### src/rtl/uart_rx.sv
// uart_rx: 8N1 UART receiver, LSB first, fixed baud set by CLKS_PER_BIT.
// The serial line is double-flopped into the clock domain. The start bit is
// re-checked at its centre so that short glitches are rejected. Data and
// stop bits are sampled one bit period apart from that centre. A low stop
// bit raises a framing error, and the receiver then waits for the line to
// return high before it hunts for the next start bit.
`timescale 1ns/1ps
module uart_rx #(
  parameter int CLKS_PER_BIT = 217
) (
  input  logic       i_Clock,
  input  logic       i_Reset,
  input  logic       i_RX_Serial,
  output logic       o_RX_DV,
  output logic [7:0] o_RX_Byte,
  output logic       o_RX_Frame_Err,
  output logic       o_RX_Active
);

  localparam int CNT_W = $clog2(CLKS_PER_BIT) + 1;
  // Half a bit period, used to move from the start edge to the start-bit centre.
  localparam logic [CNT_W-1:0] HALF_BIT = CNT_W'((CLKS_PER_BIT - 1) / 2);
  localparam logic [CNT_W-1:0] LAST_CNT = CNT_W'(CLKS_PER_BIT - 1);
  localparam logic [CNT_W-1:0] CNT_ONE  = CNT_W'(1);

  typedef enum logic [2:0] {
    S_IDLE      = 3'd0,
    S_START     = 3'd1,
    S_DATA      = 3'd2,
    S_STOP      = 3'd3,
    S_WAIT_IDLE = 3'd4
  } state_t;

  logic             rx_meta_q;
  logic             rx_s_q;
  state_t           state_q;
  logic [CNT_W-1:0] cnt_q;
  logic [2:0]       idx_q;
  logic [7:0]       shift_q;
  logic [7:0]       shift_d;
  logic [7:0]       byte_q;
  logic             dv_q;
  logic             ferr_q;
  logic             active_q;

  // Two-flop synchroniser. It resets to the idle (high) line level.
  always_ff @(posedge i_Clock or negedge i_Reset) begin
    if (!i_Reset) begin
      rx_meta_q <= 1'b1;
      rx_s_q    <= 1'b1;
    end else begin
      rx_meta_q <= i_RX_Serial;
      rx_s_q    <= rx_meta_q;
    end
  end

  // The current sample is written into the bit position the index points at.
  always_comb begin
    shift_d         = shift_q;
    shift_d[idx_q]  = rx_s_q;
  end

  // Frame FSM. All outputs are registered, and the pulses last one cycle.
  always_ff @(posedge i_Clock or negedge i_Reset) begin
    if (!i_Reset) begin
      state_q  <= S_IDLE;
      cnt_q    <= '0;
      idx_q    <= '0;
      shift_q  <= '0;
      byte_q   <= '0;
      dv_q     <= 1'b0;
      ferr_q   <= 1'b0;
      active_q <= 1'b0;
    end else begin
      dv_q   <= 1'b0;
      ferr_q <= 1'b0;
      case (state_q)
        S_IDLE: begin
          cnt_q <= '0;
          idx_q <= '0;
          if (!rx_s_q) begin
            state_q  <= S_START;
            active_q <= 1'b1;
          end
        end
        S_START: begin
          if (cnt_q < HALF_BIT) begin
            cnt_q <= cnt_q + CNT_ONE;
          end else if (!rx_s_q) begin
            state_q <= S_DATA;
            cnt_q   <= '0;
          end else begin
            // The line went back high before the centre of the start bit,
            // so the low level was a glitch.
            state_q  <= S_IDLE;
            cnt_q    <= '0;
            active_q <= 1'b0;
          end
        end
        S_DATA: begin
          if (cnt_q < LAST_CNT) begin
            cnt_q <= cnt_q + CNT_ONE;
          end else begin
            cnt_q   <= '0;
            shift_q <= shift_d;
            if (idx_q < 3'd7) begin
              idx_q <= idx_q + 3'd1;
            end else begin
              idx_q   <= '0;
              state_q <= S_STOP;
            end
          end
        end
        S_STOP: begin
          if (cnt_q < LAST_CNT) begin
            cnt_q <= cnt_q + CNT_ONE;
          end else begin
            cnt_q <= '0;
            // Returning to IDLE at the stop-bit centre lets a start bit that
            // follows the stop bit directly be caught.
            if (rx_s_q) begin
              byte_q   <= shift_q;
              dv_q     <= 1'b1;
              state_q  <= S_IDLE;
              active_q <= 1'b0;
            end else begin
              ferr_q  <= 1'b1;
              state_q <= S_WAIT_IDLE;
            end
          end
        end
        S_WAIT_IDLE: begin
          // A break or bad frame: wait for the line to idle before rearming.
          if (rx_s_q) begin
            state_q  <= S_IDLE;
            active_q <= 1'b0;
          end
        end
        default: begin
          state_q  <= S_IDLE;
          cnt_q    <= '0;
          idx_q    <= '0;
          active_q <= 1'b0;
        end
      endcase
    end
  end

  assign o_RX_DV        = dv_q;
  assign o_RX_Byte      = byte_q;
  assign o_RX_Frame_Err = ferr_q;
  assign o_RX_Active    = active_q;

endmodule

### config.mk
export PLATFORM = asap7
export DESIGN_NAME = uart_rx
export DESIGN_NICKNAME = d
export VERILOG_FILES = /design/src/rtl/uart_rx.sv
export SDC_FILE = /design/constraint.sdc
export NUM_CORES = 1
export LEC_CHECK = 0
export BUFFER_PORTS_ARGS = -buffer_cell BUFx2_ASAP7_75t_R
export CAP_MARGIN = 20
export CORE_MARGIN = 1
export CORE_UTILIZATION = 50
export CORNER = BC
export CTS_CLUSTER_DIAMETER = 30
export CTS_CLUSTER_SIZE = 8
export DETAILED_ROUTE_END_ITERATION = 8
export GPL_TIMING_DRIVEN = 0
export PLACE_DENSITY = 0.66
export SETUP_SLACK_MARGIN = 15.0
export SLEW_MARGIN = 5
export SYNTH_ARGS = -nofsm -noshare
export SYNTH_HDL_FRONTEND = slang
export SYNTH_SLANG_ARGS = --single-unit
### constraint.sdc
# times in ps, capacitances in fF
create_clock -name i_Clock -period 280 [get_ports i_Clock]
set_input_delay 42 -clock i_Clock [delete_from_list [all_inputs] [get_ports i_Clock]]
set_output_delay 42 -clock i_Clock [all_outputs]
set_load 1 [all_outputs]
== After elaboration in Yosys (flattened, before gate mapping) ==
Index checks and enable logic that the tools add are counted.
Widths: inputs -> output; s select.

* Reductions and logical operators: 9
* Equal/unequal tests: 10
* Mux-type cells: 29
* Bitwise gates (word level): 3
* Order comparisons: 5
* $add $sub $neg: 2

{| class="wikitable"
|+ Operators with widths
! kind !! count
|-
| $mux 3 || 9
|-
| $pmux 9 s3 || 1
|-
| $mux 9 || 2
|-
| $pmux 3 s5 || 1
|-
| $ne 2x2->1 const B || 6
|-
| $mux 1 || 11
|-
| $add 9x1->9 const B || 1
|-
| $lt 9x7->1 const B || 1
|-
| $lt 9x8->1 const B || 1
|-
| $bwmux 8 || 1
|-
| $eq 3x2->1 const B || 2
|-
| $pmux 3 s2 || 1
|-
| $reduce_and 6->1 || 1
|-
| $pmux 1 s5 || 1
|-
| $lt 3x4->1 const B || 1
|-
| $reduce_and 2->1 || 2
|-
| $reduce_and 4->1 || 1
|-
| $add 3x1->3 const B || 1
|-
| $demux 1 s3 || 1
|-
| $eq 3x1->1 const B || 1
|-
| $eq 3x3->1 const B || 1
|-
| $ge 3x1->1 const B || 1
|-
| $logic_not 3->1 || 1
|-
| $lt 3x3->1 const B || 1
|-
| other kinds (6) || 8
|}

* Output and inout port bits: 11
* Register bits: 36

== Longest topological paths before layout ==
Gate-level depths: netlist (run 1).

* Word-level depth: 5
* Mapped depth: 6

== Least setup slack after synthesis (run 1) ==
Ideal clock, no wire load.

* Kind: register to register
* From: register cnt_q[4]
* To: register byte_q[0], in the netlist o_RX_Byte[0]
* Data arrival time: 159.0 ps
* Buffers on the path: 1
* Period minus slack after synthesis: 174.2 ps
* Library setup time: 15.2 ps
* Cell stages (with the launch flop): 6
* Slack: 105.8 ps
* Required time: 264.8 ps
* Cells stage by stage: DFFASRHQNx1 -> OA21x2 -> OR5x1 -> BUFx6f -> OA21x2 -> AOI21x1

* Word-level cells in the longest chain between the ends: 3

{| class="wikitable"
|+ Ends and longest elaborated chain
! what !! line !! text
|-
| from (decl) || 37 || <nowiki>logic [CNT_W-1:0] cnt_q;</nowiki>
|-
| from (signal assigned) || 88 || <nowiki>cnt_q <= cnt_q + CNT_ONE;</nowiki>
|-
| from (signal assigned) || 102 || <nowiki>cnt_q <= cnt_q + CNT_ONE;</nowiki>
|-
| from (signal assigned) || 116 || <nowiki>cnt_q <= cnt_q + CNT_ONE;</nowiki>
|-
| $lt 9x8->1 || 115 || <nowiki>if (cnt_q < LAST_CNT) begin</nowiki>
|-
| $not 1->1 (no line) || -- ||
|-
| $reduce_and 3->1 (no line) || -- ||
|-
| to (signal assigned) || 122 || <nowiki>byte_q <= shift_q;</nowiki>
|-
| to (decl) || 41 || <nowiki>logic [7:0] byte_q;</nowiki>
|}

Every way passes these cells.
A chain may end at the register's enable or synchronous reset.

== Final worst setup path (run 1) ==
* From: register cnt_q[4]
* To: register byte_q[3], in the netlist o_RX_Byte[3]

Same word-level chain as after synthesis.

==> results.json, run 1 <==
{
  "status": "completed",
  "cts_buffers": 5,
  "finalMaxSlewViolations": 0,
  "synth_top_area_share_pct": 48.51,
  "clk_latency_ps": 39,
  "initial_core_util_pct": 51.09,
  "drt_iter0_drc": 40,
  "timing.fmax_ghz": 5.335,
  "gp_congestion": 0.5436,
  "wl_um": 431,
  "pwr_density_cell_nw_per_um2": 6999,
  "avgSynthCellArea_sq_um": 0.1511,
  "fin_cells": 291,
  "cts_tree": "done",
  "synth_area_sq_um": 27.35,
  "grt_use_total_pct": 6.553,
  "postCtsSetupBuffers": 0,
  "ir_worst_vdd_mv": 2.392,
  "final.min_clock_period_ps": 187.5,
  "core_area_sq_um": 53.54,
  "clk_path_buf_depth": 2,
  "post-route-util_pct": 59.83,
  "maxCapViolations": 0,
  "die_y_um": 9.396,
  "cts_resized": 0,
  "grt_max_degree": 36,
  "synthTopCellsByArea": "DFFASRHQNx1, OAI21x1, OA21x2, OR3x1, AND2x2",
  "yosys_warnings": 1,
  "critPathArrivalTime_ps": 213,
  "worst_setup_path_end_kind": "flop",
  "path_max_fanout": 10,
  "antenna_cells": 0,
  "synthCells": 181,
  "drive_above_1_share_pct": 30.80,
  "cts_hold_buf": 1,
  "finalSetupViolCount": 0,
  "required_ps": 306,
  "rsz0062_at_grt": "false",
  "first_global_vias": 1671,
  "io_buffers": 13,
  "dp_hpwl_um": 319.5,
  "grt_pass1_wl_um": 748,
  "nets": 239,
  "yosysSeqAreaShare_pct": 48.51,
  "leakagePower_uw": 0.01628,
  "avgViaCountPerCell": 6.107,
  "whs_path_depth": 2,
  "cts.sinks": 35,
  "clock-root-buffer": "BUFx2",
  "slew-limit-headroom_pct": 65.17,
  "start_kind": "flop",
  "clk_pin_slew_ps": 26,
  "seq_area_sq_um": 13.27,
  "synthDistinctLibCells": 31,
  "multi_input_area_sq_um": 12.42,
  "fp-row-count": 27,
  "worstHoldPathType": "in2reg",
  "dieArea_sq_um": 88.28,
  "r2r.worst_path.cells": 5,
  "dp.cells": 282,
  "ioPinCount": 14,
  "hold_viol": 0,
  "synth_seq_cells": 35,
  "min_period_over_period_pct": 66.95,
  "dieWidth_um": 9.396,
  "vias": 1777,
  "grt.overflow.total": 0,
  "area_growth_pct": 17.11,
  "path_class": "reg2reg",
  "detail_route.wl_per_cell_um": 1.481,
  "yosysTopAreaCell": "DFFASRHQNx1",
  "fillers": 308,
  "worstMarginPinSlew_ps": 111.5,
  "finClkSkew_ps": 3.226,
  "power.total_uw": 224.2,
  "remaining_drc_errors": 0,
  "finalSetupTns_ps": 0,
  "first_pass_iters": 3,
  "antenna_left": 0,
  "htreeDepth": 2
}
==> sequential cells by signal, summed over array words and instances, names as in the netlist <==
name and cells:
cnt_q 8, shift_q 8, o_RX_Byte 8, idx_q 3, rx_meta_q 1, o_RX_Active 1
o_RX_DV 1, o_RX_Frame_Err 1, rx_s_q 1, state_q 3
==> worst paths after layout <==
path	to	start	slack, ps
worst max-delay path	o_RX_Byte[3]	cnt_q[4]	93
worst min-delay path	rx_meta_q	i_RX_Serial	11
worst max register to register	o_RX_Byte[3]	cnt_q[4]	93
worst min register to register	rx_s_q	rx_meta_q	32
max in group asynchronous	rx_s_q	i_Reset	212
min in group asynchronous	o_RX_DV	i_Reset	17
==> synthesized netlist by cell type, drive strengths merged <==
cell / instances
AO211: 1
AO21: 11
OA211: 5
OR3: 14
OR2: 4
BUF: 7
OAI21: 15
AOI211: 2
AOI21: 8
DFFASRHQN: 35
AO221: 2
OR4: 3
OR5: 3
AOI22: 1
NOR2: 6
XOR2: 1
XNOR2: 1
INV: 20
OA21: 14
AND2: 13
NAND2: 13
TIEHI: 1
AO32: 1
==> cell families (layout without fill, tap and decap cells) <==
group / Yosys count / count (layout) / synth area share [%]
buffers and inverters: 27 / 49 / 5.917
DFF: 35 / 35 / 48.51
AOI/OAI and AO/OA: 60 / 60 / 24.84
and+or+nand+nor: 56 / 56 / 19.40
other: 1 / 35 / 0.1599
xor gates and xnor gates: 2 / 2 / 1.173
==> layer usage <==
layer / wire, um / up-vias / track usage [%]
M7: 0 / - / 0
M6: 0 / 0 / 0
M5: 7 / 0 / 1.704
M4: 32 / 9 / 2.422
M3: 239 / 71 / 14.56
M2: 152 / 1004 / 13.01
M1: - / 693 / -
==> critical path: stages, from the launching register on <==
cell and delay [ps]:
DFFASRHQNx1 60, OA21x2 29, OR5x1 36, BUFx6f 18, OA21x2 20, AOI21x1 9
==> cell type report <==
| class | count | share of cell area, % |
|---|---|---|
| sequential | 35 | 41.42 |
| tap | 54 | 4.916 |
| inverter | 20 | 2.777 |
| multi-input combinational | 118 | 38.78 |
| buffer | 7 | 2.276 |
| timing repair buffer | 14 | 3.186 |
| clock inverter | 3 | 0.7283 |
| clock buffer | 5 | 1.138 |
| tie | 35 | 4.779 |
==> per-stage QoR <==
| stage | hold WS [ps] | area (sq um) | setup WS, ps |
|---|---|---|---|
| floorplan | 16.21 | 28.84 | 105.8 |
| global placement | 31.11 | 31.36 | 98.37 |
| detailed placement | 31.51 | 31.36 | 98.45 |
| CTS | 10.41 | 32.03 | 94.31 |
| global route | 8.776 | 32.03 | 89.93 |
| finish | 10.98 | 32.03 | 92.55 |
==> cell usage in the layout, fill, tap and decap left out <==
cell type | netlist | routed
BUFx2 | 0 | 19
INVx3 | 0 | 2
OR5x1 | 3 | 3
NOR2x1 | 4 | 4
OR2x2 | 4 | 4
AOI211x1 | 2 | 2
AO221x1 | 2 | 2
BUFx4f | 1 | 1
XOR2x2 | 1 | 1
AND2x4 | 1 | 1
NAND2x2 | 1 | 1
AO32x1 | 1 | 1
INVx4 | 0 | 1
OR3x1 | 13 | 13
BUFx3 | 4 | 4
OA211x2 | 5 | 5
AO211x2 | 1 | 1
NAND2x1 | 12 | 12
XNOR2x2 | 1 | 1
AOI22x1 | 1 | 1
BUFx5 | 1 | 1
NOR2x2 | 2 | 2
INVx2 | 1 | 1
BUFx6f | 1 | 1
OA21x2 | 14 | 14
OR3x4 | 1 | 1
INVx1 | 19 | 19
AO21x1 | 11 | 11
OR4x1 | 3 | 3
AND2x2 | 12 | 12
OAI21x1 | 15 | 15
DFFASRHQNx1 | 35 | 35
TIEHIx1 | 1 | 35
AOI21x1 | 8 | 8
==> power by group <==
part	internal (uW)	leakage, uW	switching (uW)
registers	111	0.00364	0.513
logic	2.02	0.0123	10.9
clock network	30.5	0.000381	69.5
total	143	0.0163	80.9
(Power assumes the default switching activity.)
==> inputs of run 2 (changes only) <==
Clock period 280 ps to 190 ps, I/O delays scaled along.
==> run 2 against run 1 <==
Net effect: maximum frequency up 8.6%; non-clock buffer count up 11; sequential share of layout area down 1.4 points; setup slack worse by 75 ps; count of clock-buffer cells in the layout unchanged; final area up 3.5%; die area unchanged; clock power up 47%; first-iteration DRC count up 2.5%; critical path depth up 1; final cell count up 3.8%; power up 48%.
==> results.json, run 2 (synthesis gave the netlist of run 1 again) <==
{
  "dpl_cell_area_sq_um": 31.36,
  "ir_worst_vdd_mv": 4.442,
  "detail_route.wl_per_cell_um": 1.503,
  "io_buffers": 13,
  "grt_max_degree": 36,
  "final.min_clock_period_ps": 172.6,
  "wl_m4_um": 36,
  "cts_buffers": 5,
  "worst_setup_path_end_kind": "flop",
  "crit_family": "simple AND/OR/NAND/NOR gates",
  "finalSetupTns_ps": 0,
  "grt.overflow.total": 0,
  "dieArea_sq_um": 88.28,
  "path_max_fanout": 10,
  "cp_num_buf_inv": 2,
  "remaining_drc_errors": 0,
  "final_cell_mix": "DFFASRHQNx1, TIEHIx1, BUFx2",
  "clock-root-buffer": "BUFx2",
  "antenna_cells": 0,
  "finClkSkew_ps": 3.180,
  "m3_length_um": 255,
  "timing.fmax_ghz": 5.792,
  "die_y_um": 9.396,
  "drt_iter0_drc": 41,
  "slew-limit-headroom_pct": 65.31,
  "maxCapViolations": 0,
  "finalInstanceArea_sq_um": 33.15,
  "clk_pin_slew_ps": 28,
  "drt-m2-wl_um": 155,
  "dieWidth_um": 9.396,
  "min_period_over_period_pct": 90.86,
  "clk_path_buf_depth": 2,
  "gp_congestion": 0.5436,
  "core_area_sq_um": 53.54,
  "path_class": "reg2reg",
  "fin_ws_ps": 17.36,
  "cp_cell_sequence": "BUFx6f > NAND2x2 > OR5x1 > BUFx6f > OA21x2 > NAND2x1",
  "cpPeakStageDelay_ps": 46,
  "required_ps": 216,
  "grt_use_total_pct": 6.784,
  "first_pass_iters": 3,
  "start_kind": "flop",
  "area_growth_pct": 21.22,
  "dp_hpwl_um": 319.5,
  "wl_um": 454,
  "cp_common_cell": "BUFx6f",
  "cts.sinks": 35,
  "fp-row-count": 27,
  "nets": 250,
  "worstHoldPathType": "in2async",
  "htreeDepth": 2,
  "clk_latency_ps": 39,
  "finalSetupViolCount": 0,
  "ioPinCount": 14,
  "crit_slowest_cell": "DFFASRHQNx1",
  "cts_tree": "done",
  "grt_pass1_wl_um": 775,
  "antenna_left": 0,
  "avgViaCountPerCell": 6.106,
  "fillers": 316,
  "rsz0062_at_grt": "true",
  "worstMarginPinSlew_ps": 111.0,
  "first_global_vias": 1745,
  "leakagePower_uw": 0.01819,
  "finalMaxSlewViolations": 0,
  "hold_viol": 0,
  "post-route-util_pct": 61.93,
  "drive_above_1_share_pct": 34.27,
  "vias": 1844,
  "post-place-ws_ps": 8.446,
  "pwr_density_cell_nw_per_um2": 9983,
  "critPathArrivalTime_ps": 198,
  "status": "completed",
  "initial_core_util_pct": 51.09
}
-- run 2: changes by cell type in the layout (fill, tap and decap cells not counted), sizes merged --
cell,change
BUF,+11
-- run 2: repair_timing --
item	4_1_cts	5_1_grt
gates resized for setup	1	5
setup buffers	8	2
setup endpoints to repair	20	17
hold buffers	2	0
pin swaps	1	1
hold endpoints to repair	1	0
-- run 2: worst paths after layout --
kind                             end   startpoint  cells after the start  slack [ps]
setup reg to reg            idx_q[2]   state_q[2]                      6          17
max in group asynchronous  rx_meta_q      i_Reset                      1         135
hold / removal               o_RX_DV      i_Reset                      1           4
setup / recovery            idx_q[2]   state_q[2]                      6          17
hold reg to reg               rx_s_q    rx_meta_q                      1          32
min in group i_Clock       rx_meta_q  i_RX_Serial                      3          10
-- run 2: layer usage --
metal  up-vias  GRT usage [%]  part of all wire (%)
M7           -              0                     0
M6           0              0                     0
M5           0          1.558                   1.3
M4           7          2.422                   7.9
M3          89          15.31                    56
M2        1033          13.45                    34
M1         715              -                     -
-- run 2: final cells by class --
type	instances	area, sq um	share of cell area (%)
flip-flops and latches	35	13.27	40.02
inverters	20	0.9185	2.770
repair buffers	25	1.968	5.937
plain buffers	7	0.8748	2.639
well taps	54	1.575	4.749
clock inverters	3	0.2333	0.7036
multi-input cells	118	12.42	37.47
tie cells	35	1.531	4.617
clock buffers	5	0.3645	1.099
-- run 2: power by group --
group          internal [uW]  leakage (uW)  switching [uW]
combinational           3.33        0.0142            16.2
clock                   44.9      0.000381             103
sequential               163       0.00364           0.768
-- run 2: per-stage QoR --
stage               std cells  hold WS [ps]  power, uW
floorplan                 215         2.708      181.0
global placement          282         29.62      187.9
detailed placement        282         29.62      188.1
CTS                       300         6.827      333.6
global route              302         4.448      344.1
finish                    302         3.797      331.0
==> inputs of run 3 (changes only) <==
Settings changed: CELL_PAD_IN_SITES_DETAIL_PLACEMENT set to 1, CELL_PAD_IN_SITES_GLOBAL_PLACEMENT set to 2, CORE_UTILIZATION 50 to 42, PLACE_DENSITY 0.66 to 0.77.
==> run 3 against run 2 <==
Net effect: register-to-register slack worse by 2 ps; maximum frequency shrank 1.4%; final cell count rose by 2.0%; die area is 15% higher; count of clock-buffer cells in the layout rose by 2; routed wire length is 15% higher; power rose by 9.7%; clock skew grew 0.12 ps; flip-flop and latch count stayed put.
==> results.json, run 3 (synthesis gave the netlist of run 1 again) <==
{
  "avgViaCountPerCell": 6.253,
  "fp-row-count": 29,
  "die_y_um": 10.07,
  "cp_common_cell": "OR4x1",
  "wl_um": 521,
  "leakagePower_uw": 0.01883,
  "post-place-ws_ps": 5.055,
  "crit_slowest_cell": "DFFASRHQNx1",
  "rsz0062_at_grt": "true",
  "grt.overflow.total": 0,
  "grt_max_degree": 36,
  "crit_family": "simple AND/OR/NAND/NOR gates",
  "htreeDepth": 2,
  "vias": 1926,
  "critPathArrivalTime_ps": 212,
  "timing.fmax_ghz": 5.714,
  "post-route-util_pct": 53.82,
  "antenna_left": 0,
  "path_class": "reg2reg",
  "final.min_clock_period_ps": 175.0,
  "pwr_density_cell_nw_per_um2": 10780,
  "core_area_sq_um": 62.58,
  "min_period_over_period_pct": 92.11,
  "grt_use_total_pct": 6.759,
  "nets": 252,
  "ir_worst_vdd_mv": 2.446,
  "finClkSkew_ps": 3.302,
  "cp_num_buf_inv": 1,
  "worstHoldPathType": "in2async",
  "area_growth_pct": 23.13,
  "cts.sinks": 35,
  "remaining_drc_errors": 0,
  "drt_iter0_drc": 29,
  "maxCapViolations": 0,
  "io_buffers": 13,
  "first_global_vias": 1849,
  "dieWidth_um": 10.07,
  "finalSetupViolCount": 0,
  "worst_setup_path_end_kind": "flop",
  "clk_pin_slew_ps": 25,
  "antenna_cells": 0,
  "clock-root-buffer": "BUFx2",
  "drive_above_1_share_pct": 35.20,
  "dieArea_sq_um": 101.4,
  "hold_viol": 0,
  "status": "completed",
  "first_pass_iters": 3,
  "grt_pass1_wl_um": 868,
  "fillers": 450,
  "fin_ws_ps": 14.99,
  "path_max_fanout": 3,
  "cpPeakStageDelay_ps": 50,
  "clk_path_buf_depth": 2,
  "start_kind": "flop",
  "worstMarginPinSlew_ps": 116.7,
  "finalSetupTns_ps": 0,
  "finalMaxSlewViolations": 0,
  "power.total_uw": 363.2,
  "cts_buffers": 5,
  "initial_core_util_pct": 43.71,
  "cp_cell_sequence": "BUFx3 > OR4x1 > AO21x2 > OR4x1 > OA211x2",
  "clk_latency_ps": 39,
  "cts_tree": "done",
  "ioPinCount": 14,
  "wl_m4_um": 32,
  "required_ps": 227,
  "slew-limit-headroom_pct": 63.53,
  "gp_congestion": 0.5537,
  "m3_length_um": 266,
  "seq_area_sq_um": 13.27,
  "drt-m2-wl_um": 211,
  "detail_route.wl_per_cell_um": 1.692,
  "final_cell_mix": "DFFASRHQNx1, TIEHIx1, BUFx2",
  "dp_hpwl_um": 364.8,
  "multi_input_area_sq_um": 12.44
}
-- run 3: cell types whose count changed in the layout (fill, tap and decap cells not counted), sizes merged --
| cell | previous run | this run |
|---|---|---|
| BUF | 37 | 41 |
| INV | 23 | 21 |
-- run 3: power breakdown --
part | switching [uW] | total [uW] | leakage, uW | internal [uW]
Clock | 98.2 | 179 | 0.000554 | 81.1
Combinational | 16.6 | 19.9 | 0.0146 | 3.32
Sequential | 0.800 | 164 | 0.00364 | 163
-- run 3: worst reg2reg max path, stage by stage (launching register included) --
cell	delay (ps)
DFFASRHQNx1	50
BUFx3	19
OR4x1	27
AO21x2	23
OR4x1	27
OA211x2	28
-- run 3: final timing paths --
check	start	endpoint	slack [ps]	cells after the start
min reg2reg	rx_meta_q	rx_s_q	32	1
min	i_Reset	o_RX_Byte[4]	8	1
max in group asynchronous	i_Reset	rx_s_q	137	1
max	cnt_q[3]	cnt_q[6]	15	5
max reg2reg	cnt_q[3]	cnt_q[6]	15	5
min in group i_Clock	i_RX_Serial	rx_meta_q	10	3
-- run 3: routing by layer --
metal  GRT usage, %  share of wire (%)
M7                0                  0
M6                0                  0
M3            13.85                 51
M2            15.36                 40
M4            1.825                6.1
M5            1.817                2.1
-- run 3: final cells by class --
class / count / area share (%)
timing repair buffer: 27 / 6.364
tap: 58 / 5.022
clock buffer: 7 / 1.991
multi-input combinational: 118 / 36.93
clock inverter: 1 / 0.2597
buffer: 7 / 2.771
tie: 35 / 4.545
sequential: 35 / 39.39
inverter: 20 / 2.727
-- run 3: per-stage QoR --
stage,cells,cell area (sq um),hold WS [ps]
floorplan,215,28.84,2.708
global placement,286,31.48,29.68
detailed placement,286,31.48,29.61
CTS,303,33.08,7.553
global route,308,33.68,7.208
finish,308,33.68,7.810
-- run 3: repair_timing --
| item | in CTS | in global routing |
|---|---|---|
| setup endpoints to repair | 23 | 23 |
| pin swaps | 3 | 4 |
| gates resized for setup | 4 | 4 |
| endpoints found under the hold margin | 1 | 0 |
| setup buffers | 7 | 5 |
| hold buffers | 2 | 0 |
